### config.mk
export PLATFORM = asap7
export DESIGN_NAME = modred_arbiter
export DESIGN_NICKNAME = d
export VERILOG_FILES = /design/src/rtl/modred_arbiter_pkg.sv /design/src/rtl/modred_arbiter_tag_pipe.sv /design/src/rtl/modred_arbiter.sv
export SDC_FILE = /design/constraint.sdc
export NUM_CORES = 1
export LEC_CHECK = 0
export BUFFER_PORTS_ARGS = -buffer_cell BUFx3_ASAP7_75t_R
export CORE_ASPECT_RATIO = 1.4
export CORE_MARGIN = 2
export CORE_UTILIZATION = 51
export CORNER = TC
export CTS_BUF_LIST = BUFx4_ASAP7_75t_R
export CTS_CLUSTER_DIAMETER = 10
export DETAILED_ROUTE_END_ITERATION = 10
export PLACE_DENSITY = 0.84
export SETUP_SLACK_MARGIN = 20.0
export SLEW_MARGIN = 20
export SYNTH_ARGS = -nofsm -noshare
export SYNTH_HDL_FRONTEND = slang
export SYNTH_SLANG_ARGS = --single-unit
### constraint.sdc
# times in ps, capacitances in fF
create_clock -name clk -period 521 [get_ports clk]
set_input_delay 78.15 -clock clk [delete_from_list [all_inputs] [get_ports clk]]
set_output_delay 78.15 -clock clk [all_outputs]
set_load 5 [all_outputs]
### src/rtl/modred_arbiter_pkg.sv
// modred_arbiter_pkg
//   Shared definitions for the modular multiply/reduce arbiter:
//   requester count, tag-pipe entry layout, and small helper functions.
//   DATA_SIZE defaults to the codebase-wide DATA_SIZE_ARB value (32).
package modred_arbiter_pkg;

  localparam int NUM_REQ  = 2;
  localparam int REQ_ID_W = 1;

  localparam int DATA_SIZE_DEF = 32;

  // Width of the tag field carried through the tracking pipe.
  localparam int TAG_W_ARB = 8;

  // One tracking-pipe slot: which requester owns the op in this stage and its tag.
  typedef struct packed {
    logic                 valid;
    logic [REQ_ID_W-1:0]  id;
    logic [TAG_W_ARB-1:0] tag;
  } tag_entry_t;

  // The in-flight count never exceeds LATENCY+2, so clog2(LATENCY+3) bits suffice.
  function automatic int inflight_cnt_w(input int latency);
    return $clog2(latency + 3);
  endfunction

  function automatic logic [31:0] sat_inc32(input logic [31:0] v);
    return (&v) ? v : v + 32'd1;
  endfunction

endpackage

### src/rtl/modred_arbiter_tag_pipe.sv
// modred_tag_pipe
//   DEPTH-stage shift register of tag_entry_t with synchronous reset.
//   Ports:
//     clk, reset  : clock, synchronous active-high reset (clears every stage)
//     entry_in    : entry captured into stage 0 each cycle
//     entry_out   : last stage (DEPTH-1)
module modred_tag_pipe
  import modred_arbiter_pkg::*;
#(
  parameter int DEPTH = 7
) (
  input  logic       clk,
  input  logic       reset,
  input  tag_entry_t entry_in,
  output tag_entry_t entry_out
);

  tag_entry_t stage_q [DEPTH];
  tag_entry_t stage_d [DEPTH];

  for (genvar gi = 0; gi < DEPTH; gi++) begin : g_stage
    if (gi == 0) begin : g_head
      assign stage_d[gi] = entry_in;
    end else begin : g_body
      assign stage_d[gi] = stage_q[gi-1];
    end
  end

  always_ff @(posedge clk) begin
    if (reset) begin
      stage_q <= '{default: '0};
    end else begin
      stage_q <= stage_d;
    end
  end

  assign entry_out = stage_q[DEPTH-1];

endmodule

### src/rtl/modred_arbiter.sv
// modred_arbiter
//   Shares one fixed-latency modular multiply/reduce pipeline between two
//   requesters. Round-robin grant, one issue per cycle, requester id/tag
//   tracked alongside the pipeline and the result routed back to its owner.
//   Owns the modulus register; a new modulus is only accepted with the pipe empty.
//   Ports:
//     cfg_valid/cfg_q/cfg_ready         : modulus load handshake
//     req_valid/req_a/req_b/req_tag     : packed per-requester operations
//     req_ready                         : per-requester grant (one-hot or zero)
//     mm_valid/mm_a/mm_b/mm_q/mm_result : shared pipeline interface
//     rsp_valid/rsp_data/rsp_tag        : results, no backpressure
//     busy                              : any operation in flight
//   Optional (macro MODRED_ARB_PERF_EN): perf_issue0, perf_issue1, perf_conflict
//     saturating 32-bit counters, cleared on reset and on modulus load.
module modred_arbiter
  import modred_arbiter_pkg::*;
#(
  parameter int DATA_SIZE = DATA_SIZE_DEF,
  parameter int LATENCY   = 6,   // must be >= 1
  parameter int TAG_W     = TAG_W_ARB
) (
  input  logic                   clk,
  input  logic                   reset,
  input  logic                   cfg_valid,
  input  logic [DATA_SIZE-1:0]   cfg_q,
  output logic                   cfg_ready,
  input  logic [1:0]             req_valid,
  input  logic [2*DATA_SIZE-1:0] req_a,
  input  logic [2*DATA_SIZE-1:0] req_b,
  input  logic [2*TAG_W-1:0]     req_tag,
  output logic [1:0]             req_ready,
  output logic                   mm_valid,
  output logic [DATA_SIZE-1:0]   mm_a,
  output logic [DATA_SIZE-1:0]   mm_b,
  output logic [DATA_SIZE-1:0]   mm_q,
  input  logic [DATA_SIZE-1:0]   mm_result,
  output logic [1:0]             rsp_valid,
  output logic [DATA_SIZE-1:0]   rsp_data,
  output logic [TAG_W-1:0]       rsp_tag,
  output logic                   busy
`ifdef MODRED_ARB_PERF_EN
  ,
  output logic [31:0]            perf_issue0,
  output logic [31:0]            perf_issue1,
  output logic [31:0]            perf_conflict
`endif
);

  localparam int CNT_W = inflight_cnt_w(LATENCY);

  // Unpacked views of the packed request buses.
  logic [DATA_SIZE-1:0] a_arr   [NUM_REQ];
  logic [DATA_SIZE-1:0] b_arr   [NUM_REQ];
  logic [TAG_W-1:0]     tag_arr [NUM_REQ];

  for (genvar gi = 0; gi < NUM_REQ; gi++) begin : g_unpack
    assign a_arr[gi]   = req_a[gi*DATA_SIZE +: DATA_SIZE];
    assign b_arr[gi]   = req_b[gi*DATA_SIZE +: DATA_SIZE];
    assign tag_arr[gi] = req_tag[gi*TAG_W +: TAG_W];
  end

  logic                 rr_q, rr_d;
  logic                 q_loaded_q, q_loaded_d;
  logic [CNT_W-1:0]     cnt_q, cnt_d;
  logic [DATA_SIZE-1:0] mod_q, mod_d;
  logic                 mm_valid_q, mm_valid_d;
  logic [DATA_SIZE-1:0] mm_a_q, mm_a_d;
  logic [DATA_SIZE-1:0] mm_b_q, mm_b_d;
  logic [1:0]           rsp_valid_q, rsp_valid_d;
  logic [DATA_SIZE-1:0] rsp_data_q, rsp_data_d;
  logic [TAG_W-1:0]     rsp_tag_q, rsp_tag_d;

  logic [1:0]          grant;
  logic                both_valid;
  logic                xfer;
  logic [REQ_ID_W-1:0] xfer_id;
  logic                cfg_accept;
  logic                resp_fire;
  tag_entry_t          pipe_in;
  tag_entry_t          pipe_out;

  // Grant. Any pending cfg_valid blocks issue: either the modulus is loaded
  // this cycle, or the pipe is draining so the load cannot be starved.
  always_comb begin
    both_valid = &req_valid;
    grant      = '0;
    if (q_loaded_q && !cfg_valid) begin
      if (both_valid) begin
        grant[rr_q] = 1'b1;
      end else begin
        grant = req_valid;
      end
    end
    xfer       = |grant;
    xfer_id    = grant[1];
    cfg_accept = cfg_valid && (cnt_q == '0) && !xfer;
  end

  // Entry enters stage 0 on transfer; with LATENCY+1 stages the tail lines up
  // with mm_result, which appears LATENCY cycles after the registered mm_valid.
  always_comb begin
    pipe_in       = '0;
    pipe_in.valid = xfer;
    pipe_in.id    = xfer_id;
    pipe_in.tag   = TAG_W_ARB'(tag_arr[xfer_id]);
  end

  modred_tag_pipe #(
    .DEPTH (LATENCY + 1)
  ) u_tag_pipe (
    .clk       (clk),
    .reset     (reset),
    .entry_in  (pipe_in),
    .entry_out (pipe_out)
  );

  assign resp_fire = pipe_out.valid;

  always_comb begin
    rr_d        = rr_q;
    q_loaded_d  = q_loaded_q | cfg_accept;
    mod_d       = mod_q;
    cnt_d       = cnt_q;
    mm_valid_d  = xfer;
    mm_a_d      = mm_a_q;
    mm_b_d      = mm_b_q;
    rsp_valid_d = '0;
    rsp_data_d  = rsp_data_q;
    rsp_tag_d   = rsp_tag_q;

    // Pointer only rotates when it actually arbitrated between two requests.
    if (xfer && both_valid) begin
      rr_d = ~rr_q;
    end
    if (cfg_accept) begin
      mod_d = cfg_q;
    end
    if (xfer) begin
      mm_a_d = a_arr[xfer_id];
      mm_b_d = b_arr[xfer_id];
    end

    unique case ({xfer, resp_fire})
      2'b10:   cnt_d = cnt_q + CNT_W'(1);
      2'b01:   cnt_d = cnt_q - CNT_W'(1);
      default: cnt_d = cnt_q;
    endcase

    if (resp_fire) begin
      rsp_valid_d[pipe_out.id] = 1'b1;
      rsp_data_d               = mm_result;
      rsp_tag_d                = TAG_W'(pipe_out.tag);
    end
  end

  always_ff @(posedge clk) begin
    if (reset) begin
      rr_q        <= 1'b0;
      q_loaded_q  <= 1'b0;
      cnt_q       <= '0;
      mod_q       <= '0;
      mm_valid_q  <= 1'b0;
      mm_a_q      <= '0;
      mm_b_q      <= '0;
      rsp_valid_q <= '0;
      rsp_data_q  <= '0;
      rsp_tag_q   <= '0;
    end else begin
      rr_q        <= rr_d;
      q_loaded_q  <= q_loaded_d;
      cnt_q       <= cnt_d;
      mod_q       <= mod_d;
      mm_valid_q  <= mm_valid_d;
      mm_a_q      <= mm_a_d;
      mm_b_q      <= mm_b_d;
      rsp_valid_q <= rsp_valid_d;
      rsp_data_q  <= rsp_data_d;
      rsp_tag_q   <= rsp_tag_d;
    end
  end

  assign req_ready = grant;
  assign cfg_ready = cfg_accept;
  assign mm_valid  = mm_valid_q;
  assign mm_a      = mm_a_q;
  assign mm_b      = mm_b_q;
  assign mm_q      = mod_q;
  assign rsp_valid = rsp_valid_q;
  assign rsp_data  = rsp_data_q;
  assign rsp_tag   = rsp_tag_q;
  assign busy      = (cnt_q != '0);

`ifdef MODRED_ARB_PERF_EN
  logic [31:0] perf_issue0_q, perf_issue0_d;
  logic [31:0] perf_issue1_q, perf_issue1_d;
  logic [31:0] perf_conflict_q, perf_conflict_d;

  always_comb begin
    perf_issue0_d   = perf_issue0_q;
    perf_issue1_d   = perf_issue1_q;
    perf_conflict_d = perf_conflict_q;
    if (cfg_accept) begin
      perf_issue0_d   = '0;
      perf_issue1_d   = '0;
      perf_conflict_d = '0;
    end else begin
      if (xfer && (xfer_id == 1'b0)) perf_issue0_d = sat_inc32(perf_issue0_q);
      if (xfer && (xfer_id == 1'b1)) perf_issue1_d = sat_inc32(perf_issue1_q);
      // Both asked, exactly one got the slot.
      if (xfer && both_valid) perf_conflict_d = sat_inc32(perf_conflict_q);
    end
  end

  always_ff @(posedge clk) begin
    if (reset) begin
      perf_issue0_q   <= '0;
      perf_issue1_q   <= '0;
      perf_conflict_q <= '0;
    end else begin
      perf_issue0_q   <= perf_issue0_d;
      perf_issue1_q   <= perf_issue1_d;
      perf_conflict_q <= perf_conflict_d;
    end
  end

  assign perf_issue0   = perf_issue0_q;
  assign perf_issue1   = perf_issue1_q;
  assign perf_conflict = perf_conflict_q;
`endif

endmodule

### asap7_excerpts/config.mk
# From asap7/config.mk (excerpt)
# The design's config.mk overrides what is set with ?=.
export DONT_USE_CELLS          = *x1p*_ASAP7* *xp*_ASAP7*
export DONT_USE_CELLS          += SDF* ICG*
export PLACE_DENSITY ?= 0.60
export MIN_ROUTING_LAYER       ?= M2
export MIN_CLK_ROUTING_LAYER   ?= M4
export MAX_ROUTING_LAYER       ?= M7
### asap7_excerpts/tech.lef
# From asap7/lef/asap7_tech_1x_201209.lef (excerpt)
LAYER M1
  TYPE ROUTING ;
  DIRECTION VERTICAL ;
  PITCH 0.036 ;
  WIDTH 0.018 ;
END M1
LAYER M2
  TYPE ROUTING ;
  DIRECTION HORIZONTAL ;
  WIDTH 0.018 ;
  PITCH 0.045 0.036 ;
END M2
LAYER M3
  TYPE ROUTING ;
  DIRECTION VERTICAL ;
  PITCH 0.036 ;
  WIDTH 0.018 ;
END M3
LAYER M4
  TYPE ROUTING ;
  DIRECTION HORIZONTAL ;
  PITCH 0.048 ;
  WIDTH 0.024 ;
END M4
LAYER M5
  TYPE ROUTING ;
  DIRECTION VERTICAL ;
  PITCH 0.048 ;
  WIDTH 0.024 ;
END M5
LAYER M6
  TYPE ROUTING ;
  DIRECTION HORIZONTAL ;
  PITCH 0.064 ;
  WIDTH 0.032 ;
END M6
LAYER M7
  TYPE ROUTING ;
  DIRECTION VERTICAL ;
  PITCH 0.064 ;
  WIDTH 0.032 ;
  TYPE ROUTING ;
  DIRECTION VERTICAL ;
END M7
# From asap7/lef/asap7sc7p5t_28_R_1x_220121a.lef (excerpt)
SITE asap7sc7p5t
  CLASS CORE ;
  SIZE 0.054 BY 0.270 ;
END asap7sc7p5t
### asap7_excerpts/setRC.tcl
# From asap7/setRC.tcl (excerpt)
# kohm/um and fF/um, for estimates until the routed wires are extracted.
set_layer_rc -layer M2 -resistance 4.62311E-02 -capacitance 1.84542E-01
set_layer_rc -layer M3 -resistance 3.63251E-02 -capacitance 1.53955E-01
set_layer_rc -layer M4 -resistance 2.03083E-02 -capacitance 1.89434E-01
set_layer_rc -layer M5 -resistance 1.93005E-02 -capacitance 1.71593E-01
set_layer_rc -layer M6 -resistance 1.18619E-02 -capacitance 1.76146E-01
set_layer_rc -layer M7 -resistance 1.25311E-02 -capacitance 1.47030E-01
set_wire_rc -signal -resistance 3.23151E-02 -capacitance 1.73323E-01
set_wire_rc -clock -resistance 5.13971E-02 -capacitance 1.44549E-01
### asap7_excerpts/cells.lib
/* Parts of the Liberty data used for synthesis and timing (excerpt, values as in the source). It
   holds, for a selection of cell families, the type with the most total area after synthesis (run
   1). It also covers part of the worst setup path after synthesis (run 1). Delay tables are given
   for some arcs of that path, cut to the rows and columns near its slews and loads. Where several
   tables fit an arc's edges, the slowest sets its delay; tables that set no delay on this path are
   left out. Further tables are examples, with their first few index points only. All files have the
   units and conditions of the first. Everything else is left out. */
/* asap7/lib/NLDM/asap7sc7p5t_AO_RVT_TT_nldm_211120.lib.gz */
library (asap7sc7p5t_AO_RVT_TT_nldm_211120) {
  delay_model : table_lookup;
  capacitive_load_unit (1,ff);
  leakage_power_unit : "1pW";
  time_unit : "1ps";
  voltage_unit : "1V";
  input_threshold_pct_fall : 50;
  input_threshold_pct_rise : 50;
  nom_temperature : 25;
  nom_voltage : 0.7;
  output_threshold_pct_fall : 50;
  output_threshold_pct_rise : 50;
  slew_lower_threshold_pct_fall : 10;
  slew_lower_threshold_pct_rise : 10;
  slew_upper_threshold_pct_fall : 90;
  slew_upper_threshold_pct_rise : 90;
  operating_conditions (PVT_0P7V_25C) {
    process : 1;
    temperature : 25;
    voltage : 0.7;
  }
  lu_table_template (delay_template_7x7_x1) {
    variable_1 : input_net_transition;
    variable_2 : total_output_net_capacitance;
  }
  cell (AOI21x1_ASAP7_75t_R) {
    area : 0.11664;
    pin (Y) {
      direction : output;
      function : "(!A1 * !B) + (!A2 * !B)";
      timing () {
        related_pin : "A1";
        timing_sense : negative_unate;
        timing_type : combinational;
        cell_rise (delay_template_7x7_x1) {
          index_1 ("5, 10, 20");
          index_2 ("0.36, 0.72, 1.44");
          values ( \
            "8.22399, 9.76198, 12.7172", \
            "9.4793, 11.0027, 13.9756", \
            "11.3523, 13.1862, 16.4899" \
          );
        }
      }
    }
    pin (A1) {
      direction : input;
      capacitance : 1.11252;
    }
    pin (A2) {
      direction : input;
      capacitance : 0.963289;
    }
    pin (B) {
      direction : input;
      capacitance : 1.13437;
    }
  }
}
/* asap7/lib/NLDM/asap7sc7p5t_INVBUF_RVT_TT_nldm_220122.lib.gz */
library (asap7sc7p5t_INVBUF_RVT_TT_nldm_211120) {
  lu_table_template (delay_template_7x7_x1) {
    variable_1 : input_net_transition;
    variable_2 : total_output_net_capacitance;
  }
  cell (BUFx2_ASAP7_75t_R) {
    area : 0.0729;
    pin (Y) {
      direction : output;
      function : "A";
      timing () {
        related_pin : "A";
        timing_sense : positive_unate;
        timing_type : combinational;
        cell_rise (delay_template_7x7_x1) {
          index_1 ("20, 40");
          index_2 ("2.88, 5.76");
          values ( \
            "25.515, 31.5351", \
            "31.04, 37.1229" \
          );
        }
      }
    }
    pin (A) {
      direction : input;
      capacitance : 0.534279;
    }
  }
}
/* asap7/lib/NLDM/asap7sc7p5t_OA_RVT_TT_nldm_211120.lib.gz */
library (asap7sc7p5t_OA_RVT_TT_nldm_211120) {
  cell (OA211x2_ASAP7_75t_R) {
    area : 0.11664;
    leakage_power () {
      value : 158.446;
    }
    pin (Y) {
      direction : output;
      function : "(A1 * B * C) + (A2 * B * C)";
    }
    pin (A1) {
      direction : input;
      capacitance : 0.488092;
    }
    pin (A2) {
      direction : input;
      capacitance : 0.516908;
    }
    pin (B) {
      direction : input;
      capacitance : 0.393812;
    }
    pin (C) {
      direction : input;
      capacitance : 0.404454;
    }
  }
}
/* asap7/lib/NLDM/asap7sc7p5t_SEQ_RVT_TT_nldm_220123.lib */
library (asap7sc7p5t_SEQ_RVT_TT_nldm_220123) {
  power_lut_template (passive_power_template_7x1) {
    variable_1 : input_transition_time;
  }
  cell (DFFHQNx1_ASAP7_75t_R) {
    area : 0.2916;
    leakage_power () {
      value : 229.737;
    }
    pin (QN) {
      direction : output;
      function : "IQN";
    }
    pin (CLK) {
      direction : input;
      capacitance : 0.474736;
      internal_power () {
        when : "(!D * !QN)";
        fall_power (passive_power_template_7x1) {
          index_1 ("5, 10");
          values ( \
            "0.573837, 0.570405" \
          );
        }
      }
    }
    pin (D) {
      direction : input;
      capacitance : 0.558822;
    }
    ff (IQN,IQNN) {
      clocked_on : "CLK";
      next_state : "!D";
    }
  }
}
/* asap7/lib/NLDM/asap7sc7p5t_SIMPLE_RVT_TT_nldm_211120.lib.gz */
library (asap7sc7p5t_SIMPLE_RVT_TT_nldm_211120) {
  lu_table_template (delay_template_7x7_x1) {
    variable_1 : input_net_transition;
    variable_2 : total_output_net_capacitance;
  }
  cell (AND2x2_ASAP7_75t_R) {
    area : 0.08748;
    pin (Y) {
      direction : output;
      function : "(A * B)";
      timing () {
        related_pin : "B";
        timing_sense : positive_unate;
        timing_type : combinational;
        cell_rise (delay_template_7x7_x1) {
          index_1 ("20, 40");
          index_2 ("1.44, 2.88, 5.76");
          values ( \
            "24.0901, 27.6689, 33.958", \
            "29.1856, 32.8519, 39.2134" \
          );
        }
      }
    }
    pin (A) {
      direction : input;
      capacitance : 0.483326;
    }
    pin (B) {
      direction : input;
      capacitance : 0.526322;
    }
  }
  cell (FAx1_ASAP7_75t_R) {
    area : 0.20412;
    pin (CON) {
      direction : output;
      function : "(!A * !B) + (!A * !CI) + (!B * !CI)";
      timing () {
        related_pin : "CI";
        timing_sense : negative_unate;
        timing_type : combinational;
        when : "(A * !B)";
        cell_fall (delay_template_7x7_x1) {
          index_1 ("10, 20");
          index_2 ("0.72, 1.44, 2.88");
          values ( \
            "15.781, 20.0678, 28.4641", \
            "18.8853, 23.1991, 31.6901" \
          );
        }
      }
    }
    pin (SN) {
      direction : output;
      function : "(A * B * !CI) + (A * !B * CI) + (!A * B * CI) + (!A * !B * !CI)";
    }
    pin (A) {
      direction : input;
      capacitance : 1.82696;
    }
    pin (B) {
      direction : input;
      capacitance : 1.99671;
    }
    pin (CI) {
      direction : input;
      capacitance : 1.49446;
    }
  }
  cell (OR3x1_ASAP7_75t_R) {
    area : 0.08748;
    leakage_power () {
      value : 98.7865;
    }
    pin (Y) {
      direction : output;
      function : "(A) + (B) + (C)";
    }
    pin (A) {
      direction : input;
      capacitance : 0.591509;
    }
    pin (B) {
      direction : input;
      capacitance : 0.553062;
    }
    pin (C) {
      direction : input;
      capacitance : 0.553348;
    }
  }
}
== Yosys cells after proc, flatten, opt, wreduce, memory -nomap -nowiden ==
Index checks and enable logic that the tools add are counted.
Cells by class
  divide/modulo/power cells: 0
  muxes and demuxes: 16
  order comparisons: 5
  add/sub/neg operators: 2
  reductions and logical operators: 14
  bitwise operators: 4
  multipliers: 0
  shift operators: 0
  eq/ne operators: 2
Operators by type and width (count)
  2-to-1 mux 32 bit: 6
  2-to-1 mux 8 bit: 3
  one-hot mux 4 bit (2 select lines): 1
  logical AND 1 bit: 6
  adder 4 x 1 -> 4 bit (second input constant): 1
  zero test 4 bit: 1
  less-than comparator 1 x 2 -> 1 bit (second input constant): 2
  2-to-1 mux 2 bit: 2
  nonzero test 4 bit: 1
  OR reduction 2 bit: 2
  subtractor 4 x 1 -> 4 bit (second input constant): 1
  demux 1 bit (select 1 bit): 2
  equality test 2 x 1 -> 1 bit (second input constant): 1
  equality test 2 bit (second input constant): 1
  >= comparator 1 bit (second input constant): 2
  >= comparator 2 bit (second input constant): 1
  zero test 1 bit: 2
  2-to-1 mux 1 bit: 2
  NOT 1 bit: 2
  NOT 1 -> 2 bit: 1
  AND reduction 2 bit: 1
  nonzero test 2 bit: 1
  OR 1 bit: 1
Storage, ports and cells
  word-level logic and storage cells: 73
  output and inout port bits: 143
  input bits: 213
  memories kept: 0
  flip-flop bits (word level): 214
  latch bits: 0
  bits in writable memories: 0
  memory bits (read-only): 0

== Depth between registers and ports, before layout ==
Gate-level depths: netlist (run 1).
  depth in word-level cells: 10
  gate-level depth with buffers: 10
  depth with buffers taken out: 8

== Cells and area by module ==
From an unflattened synthesis (run 1), not the netlist that was laid out.
Second synthesis, totals
  cell total of the unflattened synthesis: 986
  area, all modules: 131.628 um^2
By module, submodules not included
  modred_arbiter: cells an instance 828, area an instance 99.231 um^2, sequential area each 42.282 um^2, times used 1
  modred_tag_pipe: cells an instance 158, area an instance 32.397 um^2, sequential area each 20.412 um^2, times used 1

== Worst setup path after synthesis (run 1) ==
Ideal clock, no wire load.
  path kind: input to register
  start: input cfg_valid
  end: register cnt_q[2]
  slack: 176.2 ps
  arrival time: 323.1 ps
  setup time: 21.6 ps
  path buffers: 2
  data required time: 499.4 ps
  stages on the path: 9
  cells stage by stage: NOR2x1 NAND2x1 BUFx2 BUFx2 AND2x2 FAx1 OA211x2 OR3x1 AOI21x1
On the way
  cells in the longest elaborated chain, start to end: 6
  elaborated cells on any way between the ends: 8
  classes of those cells: 2 x eq/ne; 2 x mux; 4 x reduce/logical
RTL lines
  start, declared: line modred_arbiter.sv:24  | input logic cfg_valid,
  zero test 1 bit *: line modred_arbiter.sv:87  | if (q_loaded_q && !cfg_valid) begin
  logical AND 1 bit *: line modred_arbiter.sv:87
  2-to-1 mux 2 bit *: line modred_arbiter.sv:87
  OR reduction 2 bit *: line modred_arbiter.sv:94  | xfer = |grant;
  equality test 2 x 1 -> 1 bit / equality test 2 bit (equally long branches): line modred_arbiter.sv:143  | unique case ({xfer, resp_fire})
  one-hot mux 4 bit (2 select lines) / nonzero test 2 bit (equally long branches)
  end signal, assigned: line modred_arbiter.sv:171  | cnt_q <= cnt_d;
  end, declared: line modred_arbiter.sv:64  | logic [CNT_W-1:0] cnt_q, cnt_d;
Every way passes the cells marked *; elsewhere a longest branch is shown, timed or not.
A chain may end at the register's enable or synchronous reset.

== Worst setup path after layout (run 1) ==
  start: register q_loaded_q
  end: output req_ready[0]
On the way
  cells in the longest elaborated chain, start to end: 2
RTL lines
  start, declared: line modred_arbiter.sv:63  | logic q_loaded_q, q_loaded_d;
  start signal, assigned: line modred_arbiter.sv:170  | q_loaded_q <= q_loaded_d;
  logical AND 1 bit: line modred_arbiter.sv:87
  2-to-1 mux 2 bit: line modred_arbiter.sv:87
  end, declared: line modred_arbiter.sv:31  | output logic [1:0] req_ready,
No other way between the ends.

== Use of the excerpt's cells after synthesis (run 1) ==
Cells by type
  DFFHQNx1: count 214, area 62.402 um^2
  OR3x1: count 132, area 11.547 um^2
  OA211x2: count 76, area 8.865 um^2
  BUFx2: count 75, area 5.468 um^2
  AND2x2: count 10, area 0.875 um^2
  AOI21x1: count 3, area 0.350 um^2
  FAx1: count 1, area 0.204 um^2
  other types (18): count 458, area 36.100 um^2
  total: count 969, area 125.811 um^2

== Slew, load and delay along the worst setup path after synthesis (run 1) ==
Ideal clock, no wire load.
Launch
  path kind: input to register
  arrival at the input port: 78.2 ps
Arcs
  NOR2x1: pins B->Y, edges rise->fall, input transition 0.0 ps, fanout 8, output load 4.63 fF, cell delay 18.7 ps, output arrival 96.8 ps
  NAND2x1: pins A->Y, edges fall->rise, input transition 41.6 ps, fanout 3, output load 1.60 fF, cell delay 26.5 ps, output arrival 123.3 ps
  BUFx2: pins A->Y, edges rise->rise, input transition 28.1 ps, fanout 10, output load 5.40 fF, cell delay 33.0 ps, output arrival 156.4 ps
  BUFx2: pins A->Y, edges rise->rise, input transition 27.6 ps, fanout 10, output load 5.39 fF, cell delay 32.9 ps, output arrival 189.3 ps
  AND2x2: pins B->Y, edges rise->rise, input transition 27.6 ps, fanout 1, output load 1.49 fF, cell delay 26.2 ps, output arrival 215.4 ps
  FAx1: pins CI->CON, edges rise->fall, input transition 12.4 ps, fanout 2, output load 1.02 fF, cell delay 18.3 ps, output arrival 233.7 ps
  OA211x2: pins C->Y, edges fall->fall, input transition 29.1 ps, fanout 2, output load 1.51 fF, cell delay 45.8 ps, output arrival 279.5 ps
  OR3x1: pins C->Y, edges fall->fall, input transition 15.8 ps, fanout 1, output load 1.11 fF, cell delay 32.2 ps, output arrival 311.8 ps
  AOI21x1: pins A1->Y, edges fall->rise, input transition 15.2 ps, fanout 1, output load 0.56 fF, cell delay 11.4 ps, output arrival 323.1 ps
At the end point
  arrival time: 323.1 ps
  data required time: 499.4 ps
  slack: 176.2 ps

==> flow_metrics.py, run 1 <==
metrics = {
    "status": {
        "status": "completed",
    },
    "setup_path": {
        "r2r_slack_ps": 197,
        "r2r-start": "rr_q",
        "end_kind": "primary output",
        "crit_chain": "NOR2x1 > BUFx3 > OA211x2 > BUFx3",
        "crit_type": "reg -> out",
        "path_delay_family": "buffers and inverters",
        "cp_slowest_stage_delay_ps": 77,
        "crit_end": "req_ready[0]",
        "critPathArrivalTime_ps": 377,
        "path_depth": 4,
        "critPathBufInv": 2,
        "crit_fanout": 68,
        "cpMostUsedCell": "BUFx3",
        "critPathLaunch": "q_loaded_q",
        "rr_endpoint": "mm_b[14]",
        "cp_slowest_cell": "OA211x2",
        "critPathRequiredTime_ps": 443,
        "startpoint_type": "flop",
        "reg2reg_depth": 5,
    },
    "cts": {
        "cts_root_buf": "BUFx4",
        "clk_path_buf_depth": 3,
        "cts_resized": 0,
        "postCtsSetupBuffers": 0,
        "hold_buffers": 0,
        "clkTransAtPathRegs_ps": 18,
        "cts_made_buffers": 36,
        "cts_sinks": 214,
        "cts_tree": "done",
        "h-tree-depth": 2,
        "insertion_delay_ps": 92,
    },
    "synthesis": {
        "yosysWarnings": 1,
        "synth_nets": 1183,
        "synth_area_leader_cell": "DFFHQNx1",
        "synthAdderAreaFrac_pct": 0.1622,
        "synth_comb_area_leader": "simple AND/OR/NAND/NOR gates",
        "ys_types": 25,
        "yosys_register_bits": 214,
        "netlist_instances": 969,
        "async_reset_ff_share_pct": 0,
        "synth_compound_area_share_pct": 12.96,
        "netlist_top_cells_area": "DFFHQNx1, OR3x1, OA211x2",
        "synth_seq_area_share_pct": 49.60,
        "netlist.area_leader.share_pct": 49.60,
        "ys_top_cells_by_count": "DFFHQNx1, INVx1, OR3x1",
        "synth_xor_area_share_pct": 0.1275,
        "synth.avg_cell_area_um2": 0.1298,
        "netlist_area_um2": 125.8,
        "synth-main-ff-cell": "DFFHQNx1",
        "yosys.area_share.simple_pct": 26.85,
        "yosysMostFrequentCell": "DFFHQNx1",
    },
    "route": {
        "routed_wl_um": 3246,
        "dr.pass1.iters": 4,
        "final_antenna_net_count": 0,
        "drc": 0,
        "top_layer_used": "M5",
        "detail_route.wl_per_cell_um": 2.246,
        "m3_length_um": 1240,
        "first_iter_violations": 278,
        "viasPerCell": 6.709,
        "via_count": 9694,
        "wl_m4_um": 709,
        "drt-m2-wl_um": 1027,
    },
    "final_layout": {
        "n_antenna_cell": 0,
        "multi_input_area_um2": 50.45,
        "fill_cells": 1252,
        "area_delta_synth_final_pct": 27.89,
        "nets": 1508,
        "seq_area_um2": 62.40,
        "drive_above_1_share_pct": 48.66,
        "stdcell_count": 1445,
    },
    "timing": {
        "slew_violations": 0,
        "fin_tns_setup_ps": 0,
        "finalSetupViolCount": 0,
        "max_slew_margin_pct": 32.13,
        "finalHoldViolations": 0,
        "rsz0062_at_grt": "false",
        "max_freq_ghz": 2.197,
        "period_share_pct": 87.38,
        "worst_pin_slew_ps": 217.2,
        "skew_ps": 7.323,
        "whs_ps": 19.10,
        "fin_crit_ps": 455.2,
    },
    "place": {
        "portBuffers": 355,
        "gp_congestion": 0.5958,
        "dp.cells": 1392,
        "place_hpwl_um": 2445,
    },
    "floorplan": {
        "pin_count": 356,
        "core-area_um2": 241.9,
        "rows": 68,
        "die_w_um": 17.27,
        "start_util_pct": 52.01,
        "die_height_um": 22.58,
        "fp.dieArea_um2": 390.1,
    },
    "power": {
        "p_leak_nw": 159.6,
        "peakVddDrop_mv": 1.597,
        "power.density_nw_per_um2": 6443,
        "finalPower_mw": 1.037,
    },
    "global_route": {
        "globalRouteOverflowTotal": 0,
        "track_usage_pct": 9.680,
        "grt_pass1_wl_um": 4878,
        "grt_pass1_vias": 9287,
        "grt_max_degree": 129,
    },
    "flow_run": {
        "cap_violations": 0,
    },
    "min_path": {
        "hold_path_class": "in -> reg",
    },
}
==> final cells by class <==
| type | count | share of cell area (%) |
|---|---|---|
| Clock buffer | 44 | 2.791 |
| Clock inverter | 9 | 0.3534 |
| Inverter | 149 | 4.087 |
| Multi-Input combinational cell | 524 | 31.35 |
| Sequential cell | 214 | 38.78 |
| Tap cell | 136 | 2.465 |
| Timing Repair Buffer | 369 | 20.17 |
==> placed cells by master, fill, tap and decap left out, types with 8 or more instances in the layout <==
cell type / Yosys / routed
AND3x1: 13 / 13
INVx1: 148 / 146
BUFx4: 0 / 44
OR2x2: 66 / 66
AND4x1: 16 / 16
BUFx3: 1 / 366
INVx2: 1 / 9
AND2x2: 10 / 10
DFFHQNx1: 214 / 214
AO21x1: 67 / 67
OA211x2: 76 / 76
OA21x2: 8 / 8
OR3x1: 132 / 132
NAND2x1: 11 / 11
NOR2x1: 64 / 64
AND4x2: 50 / 50
==> registers in the layout, summed over array words and instances (netlist names), 2 cells and up <==
register and flops:
u_tag_pipe.stage_d 59, rsp_data 32, rsp_tag 8, u_tag_pipe.entry_out 10, cnt_q 4, mm_a 32
mm_q 32, mm_b 32, rsp_valid 2
==> through the flow <==
step	utilization, %	worst slack (ps)	area, um2
6_report	66.51	65.76	160.9
5_1_grt	66.51	51.20	160.9
4_1_cts	66.51	68.37	160.9
3_5_place_dp	64.42	148.3	155.8
3_3_place_gp	64.42	148.2	155.8
2_1_floorplan	-	176.2	125.8
==> kinds of logic (layout without fill, tap and decap cells) <==
group / count (synthesis) / in the layout
XOR/XNOR: 1 / 1
AND/OR/NAND/NOR: 365 / 365
buffers and inverters: 231 / 571
AO/OA/AOI/OAI: 157 / 157
adder cells (fa/ha/maj): 1 / 1
flip-flops: 214 / 214
==> where the power goes <==
group	total, mW	switching, mW	internal, mW	leakage, nW
sequential	0.522	0.00696	0.515	47.5
combinational	0.193	0.0958	0.0969	106
clock	0.322	0.167	0.155	5.79
==> worst min path at each step <==
stage                                start                 endpoint  slack (ps)  cells past startpoint
global route                  req_valid[1]   u_tag_pipe.stage_d[58]          15                      2
CTS                           req_valid[1]   u_tag_pipe.stage_d[58]          16                      2
global placement    u_tag_pipe.stage_d[41]   u_tag_pipe.stage_d[31]          49                      1
detailed placement  u_tag_pipe.stage_d[46]   u_tag_pipe.stage_d[36]          49                      1
finish                        req_valid[1]   u_tag_pipe.stage_d[58]          19                      2
floorplan            u_tag_pipe.stage_d[7]  u_tag_pipe.entry_out[7]          49                      1
==> per-layer routing <==
metal	global-route usage, %	vias to the layer above
M2	17.58	4848
M1	-	3852
M6	0	0
M4	10.06	184
M5	4.731	0
M3	16.21	810
M7	0	-
Note: power is estimated with default switching activity, not from simulation.
==> inputs of run 2 (changes only) <==
- clock period: 521 -> 447 ps (I/O delays scaled with it)
==> run 2 against run 1 <==
  * Global-route usage down 0.12 points
  * Critical path depth increased by 1
  * Final area rose by 0.36%
  * Critical path type unchanged
  * Critical endpoint is now req_ready[1]
==> flow_metrics.py, run 2 (synthesis gave the netlist of run 1 again) <==
metrics = {
    "final_layout": {
        "area_delta_synth_final_pct": 28.36,
        "n_antenna_cell": 0,
        "utilization_pct": 66.76,
        "fill_cells": 1214,
        "largest_register_ffs": 59,
        "layout_common_cells": "BUFx3, DFFHQNx1, INVx1",
        "layout_commonest_cell": "BUFx3",
        "stdcell_count": 1451,
        "nets": 1508,
        "drive_above_1_share_pct": 48.90,
    },
    "cts": {
        "postCtsSetupBuffers": 0,
        "cts_sinks": 214,
        "insertion_delay_ps": 92,
        "clk_path_buf_depth": 3,
        "h-tree-depth": 2,
        "hold_buffers": 1,
        "clkTransAtPathRegs_ps": 19,
        "cts_tree": "done",
        "cts_root_buf": "BUFx4",
        "cts_made_buffers": 35,
        "cts_resized": 0,
    },
    "timing": {
        "finalSetupViolCount": 0,
        "fin_tns_setup_ps": 0,
        "whs_ps": 7.315,
        "fin_crit_ps": 389.1,
        "period_share_pct": 87.06,
        "max_slew_margin_pct": 26.43,
        "skew_ps": 6.860,
        "rsz0062_at_grt": "false",
        "slew_violations": 0,
        "max_freq_ghz": 2.570,
        "worst_pin_slew_ps": 235.4,
        "finalHoldViolations": 0,
    },
    "setup_path": {
        "path_delay_family": "buffers and inverters",
        "cp_slowest_stage_delay_ps": 70,
        "r2r_slack_ps": 116,
        "startpoint_type": "flop",
        "end_kind": "primary output",
        "cpMostUsedCell": "BUFx3",
        "crit_fanout": 27,
        "crit_chain": "AOI211x1 > BUFx3 > NAND2x2 > INVx2 > BUFx3",
        "critPathRequiredTime_ps": 380,
        "crit_type": "reg -> out",
        "critPathBufInv": 3,
        "critPathArrivalTime_ps": 322,
        "cp_slowest_cell": "DFFHQNx1",
    },
    "power": {
        "power.density_nw_per_um2": 7635,
        "intPower_uw": 913.1,
        "peakVddDrop_mv": 2.171,
        "finalPower_mw": 1.233,
        "switching_power_uw": 319.8,
        "p_clk_share_pct": 32.4,
        "p_leak_nw": 160.3,
        "seq_power_share_pct": 49.3,
        "pwr-share-comb_pct": 18.3,
        "p_sw_share_pct": 25.94,
    },
    "place": {
        "dp.cells": 1391,
        "portBuffers": 355,
        "place_hpwl_um": 2396,
        "gp_congestion": 0.5934,
    },
    "route": {
        "drt-m2-wl_um": 1064,
        "dr.pass1.iters": 4,
        "wl_m4_um": 682,
        "detail_route.wl_per_cell_um": 2.235,
        "drc": 0,
        "first_iter_violations": 258,
        "final_antenna_net_count": 0,
        "viasPerCell": 6.789,
        "routed_wl_um": 3243,
        "m3_length_um": 1231,
        "via_count": 9851,
    },
    "floorplan": {
        "start_util_pct": 52.01,
        "core-area_um2": 241.9,
        "die_height_um": 22.58,
        "pin_count": 356,
        "die_w_um": 17.27,
        "fp.dieArea_um2": 390.1,
        "rows": 68,
    },
    "status": {
        "status": "completed",
    },
    "global_route": {
        "globalRouteOverflowTotal": 0,
        "track_usage_pct": 9.557,
        "grt_max_degree": 129,
        "grt_pass1_vias": 8968,
        "grt_pass1_wl_um": 4814,
    },
    "flow_run": {
        "cap_violations": 0,
    },
    "min_path": {
        "hold_path_class": "in -> reg",
    },
}
[run 2: changes by cell type in the layout (fill, tap and decap cells not counted)]
cell,change
BUFx2,+2
BUFx3,-1
BUFx4,+5
INVx3,-1
INVx4,+1
[run 2: final timing paths]
| check | start | to | cells after the start |
|---|---|---|---|
| setup / recovery | q_loaded_q | req_ready[1] | 5 |
| hold reg to reg | u_tag_pipe.stage_d[19] | u_tag_pipe.stage_d[9] | 1 |
| hold / removal | reset | cnt_q[2] | 3 |
| setup reg to reg | q_loaded_q | mm_b[16] | 6 |
[run 2: cell type report]
| class | instances | area [um2] | share of cell area [%] |
|---|---|---|---|
| inverter | 149 | 6.576 | 4.072 |
| tap | 136 | 3.966 | 2.456 |
| clock inverter | 9 | 0.5832 | 0.3611 |
| clock buffer | 49 | 5.001 | 3.097 |
| sequential | 214 | 62.40 | 38.64 |
| multi-input combinational | 524 | 50.45 | 31.24 |
| timing repair buffer | 370 | 32.51 | 20.13 |
[run 2: worst min-delay path: cells and delay by family]
| kind | cells | cell delay [ps] |
|---|---|---|
| buf+inv | 2 | 36 |
| compound gates | 1 | 10 |
[run 2: power by group through the flow]
stage	logic (mW)	clock network, mW	registers (mW)
final	0.226	0.400	0.608
after global routing	0.234	0.424	0.608
after CTS	0.226	0.403	0.608
after detailed placement	0.225	0	0.629
after global placement	0.224	0	0.629
after floorplan	0.143	0	0.628
[run 2: metal layers]
metal | vias to the layer above | track usage [%] | part of all wire [%]
M7 | - | 0 | 0
M6 | 0 | 0 | 0
M5 | 2 | 4.598 | 8.1
M4 | 194 | 9.314 | 21
M3 | 857 | 15.40 | 38
M2 | 4940 | 18.69 | 33
M1 | 3858 | - | -
[run 2: metrics by stage]
step           instance area (um2)  setup WS [ps]
2_1_floorplan                125.8          103.4
3_3_place_gp                 155.8          109.9
3_5_place_dp                 155.8          107.3
4_1_cts                      161.4          55.74
5_1_grt                      161.5          39.59
6_report                     161.5          57.86
==> inputs of run 3 (changes only) <==
--- a/config.mk
+++ b/config.mk
@@ -8,2 +8,3 @@
 export BUFFER_PORTS_ARGS = -buffer_cell BUFx3_ASAP7_75t_R
+export CAP_MARGIN = 20
 export CORE_ASPECT_RATIO = 1.4
@@ -15,2 +16,3 @@
 export DETAILED_ROUTE_END_ITERATION = 10
+export GPL_TIMING_DRIVEN = 0
 export PLACE_DENSITY = 0.84
--- a/constraint.sdc
+++ b/constraint.sdc
@@ -4,2 +4,2 @@
 set_output_delay 67.05 -clock clk [all_outputs]
-set_load 5 [all_outputs]
+set_load 0.5 [all_outputs]
==> run 3 against run 2 <==
  * Clock power up 1%
  * Via count up 2.2%
  * Count of clock-buffer cells in the layout up 2
  * Power down 1.8%
==> flow_metrics.py, run 3 (synthesis gave the netlist of run 1 again) <==
metrics = {
    "status": {
        "status": "completed",
    },
    "route": {
        "drc": 0,
        "routed_wl_um": 3546,
        "final_antenna_net_count": 0,
        "m3_length_um": 1482,
        "dr.pass1.iters": 4,
        "wl_m4_um": 704,
        "detail_route.wl_per_cell_um": 2.336,
        "viasPerCell": 6.632,
        "first_iter_violations": 163,
        "drt-m2-wl_um": 1101,
        "via_count": 10070,
    },
    "setup_path": {
        "r2r-start": "q_loaded_q",
        "crit_chain": "NOR2x2 > BUFx2 > BUFx2 > OA211x2 > BUFx3",
        "startpoint_type": "flop",
        "end_kind": "primary output",
        "critPathBufInv": 3,
        "r2r_slack_ps": 82,
        "critPathRequiredTime_ps": 380,
        "crit_type": "reg -> out",
        "critPathArrivalTime_ps": 338,
        "reg2reg_depth": 9,
        "cp_slowest_stage_delay_ps": 71,
        "path_delay_family": "buffers and inverters",
        "rr_endpoint": "cnt_q[2]",
        "crit_fanout": 10,
        "cpMostUsedCell": "BUFx2",
        "cp_slowest_cell": "DFFHQNx2",
    },
    "timing": {
        "max_freq_ghz": 2.472,
        "rsz0062_at_grt": "false",
        "fin_tns_setup_ps": 0,
        "max_slew_margin_pct": 81.02,
        "slew_violations": 0,
        "finalSetupViolCount": 0,
        "skew_ps": 6.535,
        "worst_pin_slew_ps": 60.74,
        "finalHoldViolations": 0,
        "period_share_pct": 90.51,
        "fin_crit_ps": 404.6,
        "setup_ws_ps": 42.40,
    },
    "flow_run": {
        "cap_violations": 0,
    },
    "power": {
        "peakVddDrop_mv": 2.200,
        "p_leak_nw": 167.6,
        "power.density_nw_per_um2": 7265,
    },
    "global_route": {
        "globalRouteOverflowTotal": 0,
        "track_usage_pct": 10.54,
        "grt_pass1_wl_um": 5271,
        "grt_max_degree": 11,
        "grt_pass1_vias": 9727,
    },
    "final_layout": {
        "area_delta_synth_final_pct": 32.41,
        "stdcell_count": 1518,
        "fill_cells": 1229,
        "layout_commonest_cell": "BUFx3",
        "layout_common_cells": "BUFx3, DFFHQNx1, INVx1",
        "utilization_pct": 68.86,
        "nets": 1577,
        "multi_input_area_um2": 50.51,
        "n_antenna_cell": 0,
        "drive_above_1_share_pct": 51.37,
        "largest_register_ffs": 59,
        "seq_area_um2": 62.42,
    },
    "floorplan": {
        "fp.dieArea_um2": 390.1,
        "start_util_pct": 52.01,
        "core-area_um2": 241.9,
        "die_w_um": 17.27,
        "die_height_um": 22.58,
        "pin_count": 356,
        "rows": 68,
    },
    "cts": {
        "insertion_delay_ps": 92,
        "clk_path_buf_depth": 3,
        "cts_tree": "done",
        "clkTransAtPathRegs_ps": 19,
        "cts_made_buffers": 36,
        "cts_root_buf": "BUFx4",
        "h-tree-depth": 2,
        "cts_sinks": 214,
    },
    "min_path": {
        "hold_end": "u_tag_pipe.stage_d[52]",
        "worstHoldPathCells": 3,
        "hp-start": "req_tag[10]",
        "hold_path_class": "in -> reg",
    },
    "place": {
        "portBuffers": 355,
        "dp.cells": 1460,
        "place_hpwl_um": 2858,
        "pre_cts_ws_ps": 55.55,
        "gp_congestion": 0.6111,
    },
}
## run 3: cell types whose count changed in the layout (fill, tap and decap cells not counted)
| cell | change |
|---|---|
| DFFHQNx1 | -1 |
| DFFHQNx2 | +1 |
| BUFx2 | +73 |
| NOR2x1 | -1 |
| INVx4 | -1 |
| BUFx4 | +2 |
| INVx2 | -4 |
| INVx1 | +2 |
| BUFx6f | +3 |
| NOR2x2 | +1 |
| BUFx3 | -8 |
## run 3: cell type report
cell class | instances | area share [%]
sequential | 214 | 37.47
multi-input combinational | 524 | 30.32
timing repair buffer | 356 | 18.69
buffer | 82 | 3.860
tap | 136 | 2.381
clock inverter | 6 | 0.2363
inverter | 149 | 3.921
clock buffer | 51 | 3.124
## run 3: stage by stage
step / instance area (um2) / hold slack (ps) / total power, mW
2_1_floorplan: 125.8 / 48.77 / 0.7346
3_3_place_gp: 160.8 / 48.84 / 0.8243
3_5_place_dp: 160.8 / 49.12 / 0.8259
4_1_cts: 166.6 / 6.969 / 1.215
5_1_grt: 166.6 / 3.648 / 1.244
6_report: 166.6 / 9.907 / 1.210
## run 3: worst register-to-register path, delay by kind of cell, from the launching register on
kind            cells  stage delay [ps]
buf+inv             2               79
simple gates        4              119
flops               1               71
compound gates      2               59
fa+ha+maj           1               21
## run 3: worst max path at each step
stage	from	endpoint	slack (ps)	cells after the start
floorplan	q_loaded_q	cnt_q[2]	103	9
global placement	cfg_valid	cnt_q[2]	58	10
detailed placement	cfg_valid	cnt_q[2]	56	10
CTS	q_loaded_q	req_ready[0]	28	5
global route	q_loaded_q	req_ready[0]	22	5
finish	q_loaded_q	req_ready[0]	42	5
## run 3: what timing repair did
action / 4_1_cts / 5_1_grt
pin swaps: 1 / 0
cloned: 0 / 0
hold buffers: 0 / 0
gates resized for setup: 1 / 1
setup endpoints to repair: 2 / 1
setup buffers: 1 / 0
## run 3: per-layer routing
metal  GRT usage (%)  vias to the layer above  share of wire [%]
M3             19.43                      821                 42
M1                 -                     3994                  -
M4             9.632                      199                 20
M6                 0                        0                  0
M7                 0                        -                  0
M5             4.424                        6                7.2
M2             18.87                     5048                 31
## run 3: power by group
part / total [mW] / switching, mW / internal, mW
clock network: 0.405 / 0.199 / 0.206
registers: 0.609 / 0.00811 / 0.600
logic: 0.197 / 0.0793 / 0.117
total: 1.21 / 0.286 / 0.924
